**config.mk**
```make
export PLATFORM = asap7
export DESIGN_NAME = tcam_entry_writer
export DESIGN_NICKNAME = d
export VERILOG_FILES = /design/src/rtl/tcam_entry_writer.sv
export SDC_FILE = /design/constraint.sdc
export NUM_CORES = 1
export LEC_CHECK = 0
export ABC_CLOCK_PERIOD_IN_PS = 470
export BUFFER_PORTS_ARGS = -buffer_cell BUFx2_ASAP7_75t_R
export CORE_MARGIN = 1.2
export CORE_UTILIZATION = 25
export CORNER = WC
export CTS_BUF_LIST = BUFx2_ASAP7_75t_R
export DETAILED_ROUTE_END_ITERATION = 8
export SLEW_MARGIN = 20
export SYNTH_ARGS = -nofsm -noshare
export SYNTH_HDL_FRONTEND = slang
export SYNTH_SLANG_ARGS = --single-unit
```
**constraint.sdc**
```tcl
# times in ps, capacitances in fF
create_clock -name clk_i -period 470 [get_ports clk_i]
set_clock_uncertainty 5 [all_clocks]
set_input_delay 94 -clock clk_i [delete_from_list [all_inputs] [get_ports clk_i]]
set_output_delay 94 -clock clk_i [all_outputs]
set_load 1 [all_outputs]
```
**src/rtl/tcam_entry_writer.sv**
```systemverilog
// FracTCAM entry writer: turns one entry-write request into a full sweep
// of LUTRAM column writes. Each cycle of the sweep presents one LUT address,
// shared by all slices, along with the match bit that every slice stores at
// that address for the selected entry column.
module tcam_entry_writer #(
  parameter  int DATA_WIDTH  = 10,
  parameter  int DEPTH       = 8,
  parameter  int SLICE_WIDTH = 5,
  localparam int SLICE_NUM   = (DATA_WIDTH + SLICE_WIDTH - 1) / SLICE_WIDTH,
  localparam int IDX_WIDTH   = (DEPTH > 1) ? $clog2(DEPTH) : 1
) (
  input  logic                   clk_i,
  input  logic                   rst_i,
  input  logic                   wr_valid_i,
  output logic                   wr_ready_o,
  input  logic [IDX_WIDTH-1:0]   wr_index_i,
  input  logic [DATA_WIDTH-1:0]  wr_key_i,
  input  logic [DATA_WIDTH-1:0]  wr_mask_i,
  input  logic                   wr_enable_i,
  output logic                   mem_wr_en_o,
  output logic [SLICE_WIDTH-1:0] mem_wr_addr_o,
  output logic [DEPTH-1:0]       mem_wr_sel_o,
  output logic [SLICE_NUM-1:0]   mem_wr_data_o,
  output logic                   wr_done_o,
  output logic                   wr_err_o
);

  // Key and mask are held zero-extended to a whole number of slices, so the
  // padding bits of the last slice behave as don't-care.
  localparam int PAD_WIDTH = SLICE_NUM * SLICE_WIDTH;

  localparam logic [0:0] IDLE  = 1'b0;
  localparam logic [0:0] WRITE = 1'b1;

  logic [0:0]             state_q,    state_d;
  logic [SLICE_WIDTH-1:0] addr_q,     addr_d;
  logic [PAD_WIDTH-1:0]   key_q,      key_d;
  logic [PAD_WIDTH-1:0]   mask_q,     mask_d;
  logic                   enable_q,   enable_d;
  logic                   in_range_q, in_range_d;
  logic                   mem_en_q,   mem_en_d;
  logic [DEPTH-1:0]       mem_sel_q,  mem_sel_d;
  logic [SLICE_NUM-1:0]   mem_data_q, mem_data_d;
  logic                   done_q,     done_d;
  logic                   err_q,      err_d;

  // A slice stores 1 at a LUT address when every cared-about key bit of
  // that slice equals the corresponding address bit.
  function automatic logic [SLICE_NUM-1:0] sliceMatch(
    input logic [SLICE_WIDTH-1:0] addr,
    input logic [PAD_WIDTH-1:0]   key,
    input logic [PAD_WIDTH-1:0]   mask,
    input logic                   enable
  );
    logic [SLICE_NUM-1:0] hit;
    hit = '0;
    for (int s = 0; s < SLICE_NUM; s++) begin
      hit[s] = enable &
               (((addr ^ key[s*SLICE_WIDTH +: SLICE_WIDTH]) &
                 mask[s*SLICE_WIDTH +: SLICE_WIDTH]) == '0);
    end
    return hit;
  endfunction

  // Indices past DEPTH only exist when DEPTH is not a power of two.
  function automatic logic indexInRange(input logic [IDX_WIDTH-1:0] idx);
    return {1'b0, idx} < (IDX_WIDTH + 1)'(DEPTH);
  endfunction

  logic                 acc_in_range;
  logic [PAD_WIDTH-1:0] acc_key;
  logic [PAD_WIDTH-1:0] acc_mask;

  assign acc_in_range = indexInRange(wr_index_i);
  assign acc_key      = PAD_WIDTH'(wr_key_i);
  assign acc_mask     = PAD_WIDTH'(wr_mask_i);

  // Ready is forced low while reset is asserted so no request slips in.
  assign wr_ready_o = (state_q == IDLE) & ~rst_i;

  // Next-state logic: latch the request in IDLE, then step the LUT address
  // once per cycle and pre-compute the registered write-port outputs.
  always_comb begin
    state_d    = state_q;
    addr_d     = addr_q;
    key_d      = key_q;
    mask_d     = mask_q;
    enable_d   = enable_q;
    in_range_d = in_range_q;
    mem_en_d   = mem_en_q;
    mem_sel_d  = mem_sel_q;
    mem_data_d = mem_data_q;
    done_d     = 1'b0;
    err_d      = 1'b0;
    case (state_q)
      IDLE: begin
        if (wr_valid_i) begin
          state_d    = WRITE;
          addr_d     = '0;
          key_d      = acc_key;
          mask_d     = acc_mask;
          enable_d   = wr_enable_i;
          in_range_d = acc_in_range;
          mem_en_d   = acc_in_range;
          mem_sel_d  = acc_in_range ? (DEPTH'(1) << wr_index_i) : '0;
          mem_data_d = acc_in_range ?
                       sliceMatch('0, acc_key, acc_mask, wr_enable_i) : '0;
        end
      end
      WRITE: begin
        if (addr_q == '1) begin
          state_d    = IDLE;
          addr_d     = '0;
          mem_en_d   = 1'b0;
          mem_sel_d  = '0;
          mem_data_d = '0;
        end else begin
          addr_d     = addr_q + 1'b1;
          mem_data_d = in_range_q ?
                       sliceMatch(addr_d, key_q, mask_q, enable_q) : '0;
          done_d     = (addr_d == '1);
          err_d      = (addr_d == '1) & ~in_range_q;
        end
      end
      default: state_d = IDLE;
    endcase
  end

  // State and output registers; reset aborts any sweep in progress.
  always_ff @(posedge clk_i) begin
    if (rst_i) begin
      state_q    <= IDLE;
      addr_q     <= '0;
      key_q      <= '0;
      mask_q     <= '0;
      enable_q   <= 1'b0;
      in_range_q <= 1'b0;
      mem_en_q   <= 1'b0;
      mem_sel_q  <= '0;
      mem_data_q <= '0;
      done_q     <= 1'b0;
      err_q      <= 1'b0;
    end else begin
      state_q    <= state_d;
      addr_q     <= addr_d;
      key_q      <= key_d;
      mask_q     <= mask_d;
      enable_q   <= enable_d;
      in_range_q <= in_range_d;
      mem_en_q   <= mem_en_d;
      mem_sel_q  <= mem_sel_d;
      mem_data_q <= mem_data_d;
      done_q     <= done_d;
      err_q      <= err_d;
    end
  end

  assign mem_wr_en_o   = mem_en_q;
  assign mem_wr_addr_o = addr_q;
  assign mem_wr_sel_o  = mem_sel_q;
  assign mem_wr_data_o = mem_data_q;
  assign wr_done_o     = done_q;
  assign wr_err_o      = err_q;

endmodule

```
==> results.tsv, run 1 <==
metric	value	unit
status	completed	
synth_top_area_cell	DFFHQNx1	
io_pins	46	
initial_core_util	25.7	%
start_kind	flop	
yosysTopAreaCellShare	39.0	%
area_growth	14.5	%
nNetsFinal	292	
relSlewSlack	39.1	%
finalSetupViolations	0	
timing.final.max_slew_violations	0	
hold_depth	2	
yosysSeqAreaShare	39.0	%
finalHoldViolations	0	
reg2reg_setup_slack	52	ps
drtIter0Drc	47	
mostFrequentLayoutCells	61 x BUFx2, 41 x DFFHQNx1, 27 x NAND2x1	
grt_pass1_vias	1957	
seq_area	12.0	um2
synth_area	30.6	um2
timing.critical_path.mode_cell	BUFx2	
cts_made_buffers	5	
place_inst	338	
rows	40	
grt_start_max_net_pins	31	
h-tree-depth	2	
vias_per_cell	5.94	
fin_crit	429	ps
clock_path_buffers	2	
utilization	29.5	%
drc	0	
path_cells	BUFx2 > AND2x2 > BUFx2	
path_class	flop to output pin	
period_share	91.4	%
gp_congestion	0.549	
r2r_start	mem_wr_addr_o[1]$_SDFFE_PP0P_	
fin_area	35.1	um2
grt_usage	4.15	%
layout_commonest_cell	BUFx2	
p_leak	407	nW
grt_overflow	0	
syn_area_per_cell	0.130	um2
cts_sinks	41	
hold_path_class	primary input to flop	
yosys.cell_types.count	30	
finalSetupTns	0	ps
grt_pass1_wl	978	um
grt_setup_unrepaired	false	
worst_pin_slew	195	ps
synth_cells	236	
crit_buf_inv	2	
vias	2054	
die_y	13.5	um
cp_max_fo	10	
p_per_area	4450	nW/um2
clock_latency	81	ps
timing.rr.end	mem_wr_data_o[0]$_SDFFE_PP0P_	
layout-drive-gt1-share	46.2	%
synthTopCellsByArea	DFFHQNx1 39%, OA211x2 9.5%, NAND2x1 7.7%, BUFx2 7.6%, OA21x2 4.3%	
max_stage_delay	115	ps
cpMaxStageDelayCell	DFFHQNx1	
dpl.hpwl	475	um
wl_per_cell	1.78	um
dieArea	181	um2
cts_setup_buffers	0	
die_w	13.5	um
min_to	mem_wr_addr_o[2]$_SDFFE_PP0P_	
drv_cap	0	
syn-num-nets	263	
hold_buffers	0	
multiInputGateArea	15.1	um2
critPathCaptureType	output pin	
place_area	34.5	um2
reg2regPathDepth	5	
arrival	330	ps
io_buffer_count	45	
finalPower	156	uW
drt_wl_total	615	um
yosys_warnings	1	
critPathTopFamily	flip-flops	
cts_tree	built	
antenna_left	0	
first_pass_iters	2	
irDropWorstVdd	1180	uV
clk_pin_slew_worst_paths	59	ps
cp.required	371	ps
nFillCells	548	
cts.repair.resized	0	
hp-start	rst_i	
timing.fmax	2330	MHz
coreArea	119	um2
antenna_cells	0	
stdcell_count	346	
root_buffer	BUFx2	
synth_seq_cells	41	
==> flip-flops by register name (all words and copies together) (netlist names) <==
signal	cells
enable_q	1
state_q	1
mem_wr_addr_o	5
wr_done_o	1
mask_q	10
key_q	10
in_range_q	1
mem_wr_data_o	2
wr_err_o	1
mem_wr_sel_o	8
mem_wr_en_o	1
==> worst max-delay path by stage <==
stage	depth (start not counted)	start	to	slack, ps
global route	3	state_q$_SDFF_PP0_	wr_ready_o	28
detailed placement	5	mem_wr_addr_o[1]$_SDFFE_PP0P_	mem_wr_data_o[0]$_SDFFE_PP0P_	60
finish	3	state_q$_SDFF_PP0_	wr_ready_o	41
CTS	3	state_q$_SDFF_PP0_	wr_ready_o	37
global placement	5	mem_wr_addr_o[1]$_SDFFE_PP0P_	mem_wr_data_o[0]$_SDFFE_PP0P_	65
floorplan	6	mem_wr_addr_o[0]$_SDFFE_PP0P_	mem_wr_data_o[0]$_SDFFE_PP0P_	60
==> worst reg2reg max path: stages (launching register included) <==
cell and delay (ps):
DFFHQNx1 110, OR4x2 97, OA211x2 61, OA211x2 57, OA211x2 54, AO21x2 37
==> through the flow <==
step	setup slack (ps)	hold WS, ps
after floorplan	59.5	77.7
after detailed placement	60.1	82.2
after global placement	65.0	82.2
after CTS	37.1	30.4
final	40.6	34.5
after global routing	28.1	29.5
==> cell usage after synthesis <==
| cell | n |
|---|---|
| INVx1 | 26 |
| OR2x4 | 1 |
| AND5x1 | 4 |
| OA222x2 | 1 |
| AOI211x1 | 2 |
| OA22x2 | 1 |
| OAI22x1 | 3 |
| AOI21x1 | 2 |
| AO21x2 | 1 |
| XNOR2x1 | 2 |
| OR3x1 | 6 |
| XOR2x2 | 3 |
| OR4x2 | 1 |
| XNOR2x2 | 8 |
| AO21x1 | 3 |
| NAND2x1 | 27 |
| NOR2x1 | 12 |
| BUFx2 | 32 |
| OA211x2 | 25 |
| AO221x1 | 2 |
| AND3x1 | 6 |
| OA21x2 | 13 |
| DFFHQNx1 | 41 |
| BUFx6f | 1 |
| AND4x1 | 1 |
| AO222x2 | 2 |
| OR5x1 | 4 |
| OAI21x1 | 1 |
| NOR3x1 | 1 |
| AND2x2 | 4 |
==> kinds of logic (layout without fill, tap and decap cells) <==
family	Yosys count	after routing	synth area share, %
buffers and inverters	59	89	11.8
XOR/XNOR	13	13	6.90
AO/OA/AOI/OAI	56	56	21.9
AND/OR/NAND/NOR	67	67	20.4
flip-flops	41	41	39.0
==> metal layers <==
layer | track usage (%) | up-vias | part of all wire [%] | routed length (um)
M6 | 0 | 0 | 0 | 0
M2 | 10.3 | 1095 | 46 | 282
M5 | 1.35 | 0 | 3.4 | 21
M7 | 0 | - | 0 | 0
M1 | - | 844 | - | -
M3 | 6.86 | 95 | 40 | 247
M4 | 1.99 | 20 | 10 | 63
==> cell type report <==
class                           count  area share (%)
Tap cell                           80            6.65
Sequential cell                    41            34.1
Inverter                           26            3.24
Clock inverter                      2           0.374
Timing Repair Buffer               55            11.4
Clock buffer                        6            1.25
Multi-Input combinational cell    136            43.0
==> where the power goes <==
| group | switching, mW | leakage, nW | internal (mW) |
|---|---|---|---|
| logic | 0.0127 | 289 | 0.0150 |
| clock network | 0.0265 | 7.43 | 0.0114 |
| registers | 0.00389 | 111 | 0.0861 |
Note: power is estimated with default switching activity, not from simulation.
==> run 2: changes to the inputs <==
==> constraint.sdc (replaced) <==
# times in ps, capacitances in fF
create_clock -name clk_i -period 470 [get_ports clk_i]
set_clock_uncertainty 5 [all_clocks]
set_input_delay 47 -clock clk_i [delete_from_list [all_inputs] [get_ports clk_i]]
set_output_delay 47 -clock clk_i [all_outputs]
set_load 1 [all_outputs]
==> run 2 against run 1 <==
Clock power is essentially flat; critical path depth grew 2; cell area grew 4.3%; clock-buffer cell count is the same; utilization grew 1.3 points; worst hold slack lost 8.7 ps; register-to-register slack gained 5 ps; wire length shrank 0.98%; setup slack gained 16 ps; sequential share of layout area shrank 1.4 points.
==> results.tsv, run 2 (synthesis gave the netlist of run 1 again) <==
metric	value	unit
path_class	flop to flop	
switching_share	27.4	%
drv_cap	0	
max_stage_delay	109	ps
p_per_area	4310	nW/um2
pwr-share-seq	57.2	%
reg2reg_setup_slack	57	ps
cpMaxStageDelayCell	DFFHQNx1	
p_leak	427	nW
p_comb_share	19.0	%
rows	40	
irDropWorstVdd	1490	uV
finalPower	158	uW
fin_crit	413	ps
status	completed	
first_pass_iters	2	
clock_path_buffers	2	
root_buffer	BUFx2	
vias	2133	
finalSetupTns	0	ps
grt_overflow	0	
io_pins	46	
die_y	13.5	um
m3RoutedLength	256	um
antenna_cells	0	
wl_per_cell	1.66	um
cts_tree	built	
clock_latency	81	ps
cts_made_buffers	5	
die_w	13.5	um
place_area	34.4	um2
io_buffer_count	45	
finalSetupViolations	0	
relSlewSlack	58.0	%
initial_core_util	25.7	%
nNetsFinal	312	
timing.final.max_slew_violations	0	
grt_start_max_net_pins	45	
dpl.hpwl	462	um
grt_pass1_vias	1907	
coreArea	119	um2
timing.critical_path.mode_cell	OA211x2	
drtIter0Drc	33	
h-tree-depth	2	
clock_power_share	23.8	%
dieArea	181	um2
gp_congestion	0.529	
dr_wl_m4	66	um
grt_pass1_wl	942	um
cp.required	549	ps
arrival	492	ps
grt_usage	4.02	%
cts_sinks	41	
vias_per_cell	5.83	
finalHoldViolations	0	
layout-drive-gt1-share	50.0	%
drc	0	
layout_commonest_cell	BUFx2	
cp_max_fo	7	
drt_wl_total	609	um
clk_pin_slew_worst_paths	57	ps
worst_pin_slew	134	ps
start_kind	flop	
antenna_left	0	
timing.fmax	2420	MHz
wirelength_m2	272	um
grt_setup_unrepaired	false	
top_layer	M5	
mostFrequentLayoutCells	80 x BUFx2, 41 x DFFHQNx1, 27 x NAND2x1	
p_int	114	uW
fin_area	36.6	um2
area_growth	19.4	%
p_sw	43.1	uW
period_share	88.0	%
critPathCaptureType	flop	
path_cells	OR4x2 > OA211x2 > OA211x2 > OA211x2 > AO21x2	
hold_path_class	primary input to flop	
[run 2: what timing repair did]
| item | CTS | global route |
|---|---|---|
| setup endpoints to repair | 0 | 0 |
| hold endpoints to repair | 0 | 23 |
| hold buffers | 0 | 22 |
| setup buffers | 0 | 0 |
| resized for setup | 0 | 0 |
[run 2: path summary, 6_finish.rpt]
| path | from | to | cells after the start |
|---|---|---|---|
| max | mem_wr_addr_o[1]$_SDFFE_PP0P_ | mem_wr_data_o[0]$_SDFFE_PP0P_ | 5 |
| min | rst_i | mem_wr_addr_o[2]$_SDFFE_PP0P_ | 3 |
| max reg2reg | mem_wr_addr_o[1]$_SDFFE_PP0P_ | mem_wr_data_o[0]$_SDFFE_PP0P_ | 5 |
| min reg2reg | mem_wr_en_o$_SDFFE_PP0P_ | mem_wr_en_o$_SDFFE_PP0P_ | 1 |
[run 2: layout make-up]
type	count	area, um2
Clock buffer	6	0.437
Sequential cell	41	12.0
Tap cell	80	2.33
Multi-Input combinational cell	136	15.1
Fill cell	535	82.4
Clock inverter	2	0.131
Inverter	26	1.14
Timing Repair Buffer	75	5.51
[run 2: per-stage QoR]
step                      utilization [%]  std cells  setup slack, ps  hold WS, ps
after global routing                 30.7        366             49.1         20.0
final                                30.7        366             56.5         25.8
after global placement               28.9        336             65.5         83.5
after floorplan                         -        236             59.5         77.7
after detailed placement             28.9        336             64.0         84.1
after CTS                            29.4        344             56.5       0.0434
[run 2: power by group through the flow]
stage          clock, mW  combinational, mW  sequential [mW]
3_3_place_gp           0             0.0275           0.0937
4_1_cts           0.0384             0.0277           0.0903
5_1_grt           0.0414             0.0317           0.0907
3_5_place_dp           0             0.0276           0.0937
6_report          0.0376             0.0300           0.0902
2_1_floorplan          0             0.0246           0.0927
[run 2: worst max-delay path: cells and delay by family, from the launching register on]
family           cells  cell delay [ps]
AND/OR/NAND/NOR      1               94
AO/OA/AOI/OAI        4              207
flip-flops           1              109
[run 2: per-layer routing]
| layer | up-vias | track usage (%) |
|---|---|---|
| M1 | 883 | - |
| M2 | 1116 | 10.4 |
| M3 | 118 | 6.27 |
| M4 | 16 | 1.95 |
| M5 | 0 | 1.28 |
| M6 | 0 | 0 |
| M7 | - | 0 |
==> run 3: changes to the inputs <==
--- a/config.mk
+++ b/config.mk
@@ -7,6 +7,7 @@
 export LEC_CHECK = 0
 export ABC_CLOCK_PERIOD_IN_PS = 470
 export BUFFER_PORTS_ARGS = -buffer_cell BUFx2_ASAP7_75t_R
+export CORE_ASPECT_RATIO = 0.9
 export CORE_MARGIN = 1.2
 export CORE_UTILIZATION = 25
 export CORNER = WC
==> run 3 against run 2 <==
Cell area down 0.36%; setup slack worse by 5.2 ps; register-to-register slack got worse by 5 ps; final cell count down 1.4%; global-route usage up 0.32 points; clock-buffer cell count decreased by 1; wire length is 1.6% higher; utilization decreased by 0.15 points; total power increased by 2.1%.
==> results.tsv, run 3 (synthesis gave the netlist of run 1 again) <==
metric	value	unit
hold_buffers	22	
dpl.hpwl	466	um
grt_pass1_vias	2127	
clk_pin_slew_worst_paths	69	ps
grt_start_max_net_pins	45	
place_inst	331	
cpMaxStageDelayCell	DFFHQNx1	
hold_path_class	primary input to flop	
max_stage_delay	114	ps
grt_busiest_layer	M2	
period_share	89.1	%
layout_commonest_cell	BUFx2	
io_buffer_count	45	
drt_wl_total	619	um
place_area	34.2	um2
finalSetupTns	0	ps
p_leak	428	nW
cts.repair.resized	0	
h-tree-depth	2	
utilization	30.6	%
m4_usage	1.01	%
arrival	503	ps
mostFrequentLayoutCells	78 x BUFx2, 41 x DFFHQNx1, 27 x NAND2x1	
multiInputGateArea	15.1	um2
grt_pass1_wl	1010	um
layout-drive-gt1-share	49.8	%
critPathTopFamily	compound AO/OA/AOI/OAI gates	
root_buffer	BUFx2	
path_cells	OR4x2 > OA211x2 > OA211x2 > OA211x2 > AO21x2	
clock_latency	86	ps
grt_overflow	0	
path_class	flop to flop	
start_kind	flop	
dieArea	181	um2
rows	38	
seq_area	12.0	um2
wl_per_cell	1.71	um
wirelength_m2	248	um
dpl_worst_slack	59.3	ps
timing.final.max_slew_violations	0	
finalPower	161	uW
drc	0	
status	completed	
cts_tree	built	
vias	2175	
gp_congestion	0.551	
finalSetupViolations	0	
m3_usage	8.43	%
first_pass_iters	4	
m3RoutedLength	291	um
nNetsFinal	311	
irDropWorstVdd	787	uV
timing.critical_path.mode_cell	OA211x2	
fin_crit	419	ps
finalHoldViolations	0	
antenna_left	0	
relSlewSlack	58.8	%
grt_util_m2	9.49	%
drv_cap	0	
worst_pin_slew	132	ps
cts_made_buffers	5	
p_per_area	4420	nW/um2
coreArea	119	um2
vias_per_cell	6.02	
stdcell_count	361	
antenna_cells	0	
drtIter0Drc	125	
whs	19.5	ps
fin_ws	51.3	ps
cp_max_fo	7	
cp.required	554	ps
fin_area	36.4	um2
clock_path_buffers	2	
dr_wl_m4	37	um
critPathCaptureType	flop	
die_w	14.1	um
area_growth	18.9	%
cts_sinks	41	
cts_setup_buffers	0	
initial_core_util	25.7	%
die_y	12.9	um
nFillCells	576	
grt_setup_unrepaired	false	
grt_usage	4.34	%
io_pins	46	
timing.fmax	2390	MHz
crit_buf_inv	0	
[run 3: changes by cell type in the layout (fill, tap and decap cells not counted), sizes merged]
cell / change
BUF: -2
INV: +1
[run 3: per-layer routing]
layer	part of all wire, %	vias up
M7	0	-
M6	0	0
M5	6.6	0
M4	6.0	38
M3	47	107
M2	40	1149
M1	-	881
[run 3: worst paths after layout]
kind                                 start                       endpoint  slack, ps  depth (start not counted)
max reg2reg  mem_wr_addr_o[1]$_SDFFE_PP0P_  mem_wr_data_o[0]$_SDFFE_PP0P_         51                          5
max          mem_wr_addr_o[1]$_SDFFE_PP0P_  mem_wr_data_o[0]$_SDFFE_PP0P_         51                          5
min reg2reg        in_range_q$_SDFFE_PP0P_        in_range_q$_SDFFE_PP0P_         82                          1
min                           wr_mask_i[6]         mask_q[6]$_SDFFE_PP0P_         19                          3
[run 3: layout make-up]
type / instances / share of cell area (%)
inverter: 26 / 3.12
clock inverter: 3 / 0.720
clock buffer: 5 / 1.00
sequential: 41 / 32.8
tap: 76 / 6.08
multi-input combinational: 136 / 41.3
timing repair buffer: 74 / 14.9
[run 3: worst register-to-register path: cells and delay by family, from the launching register on]
family	cells	stage delay [ps]
compound gates	4	208
flops	1	114
simple gates	1	96
[run 3: power by group]
group	leakage, nW	internal (mW)	switching [mW]
combinational	308	0.0166	0.0132
clock	8.96	0.0115	0.0293
sequential	111	0.0862	0.00388
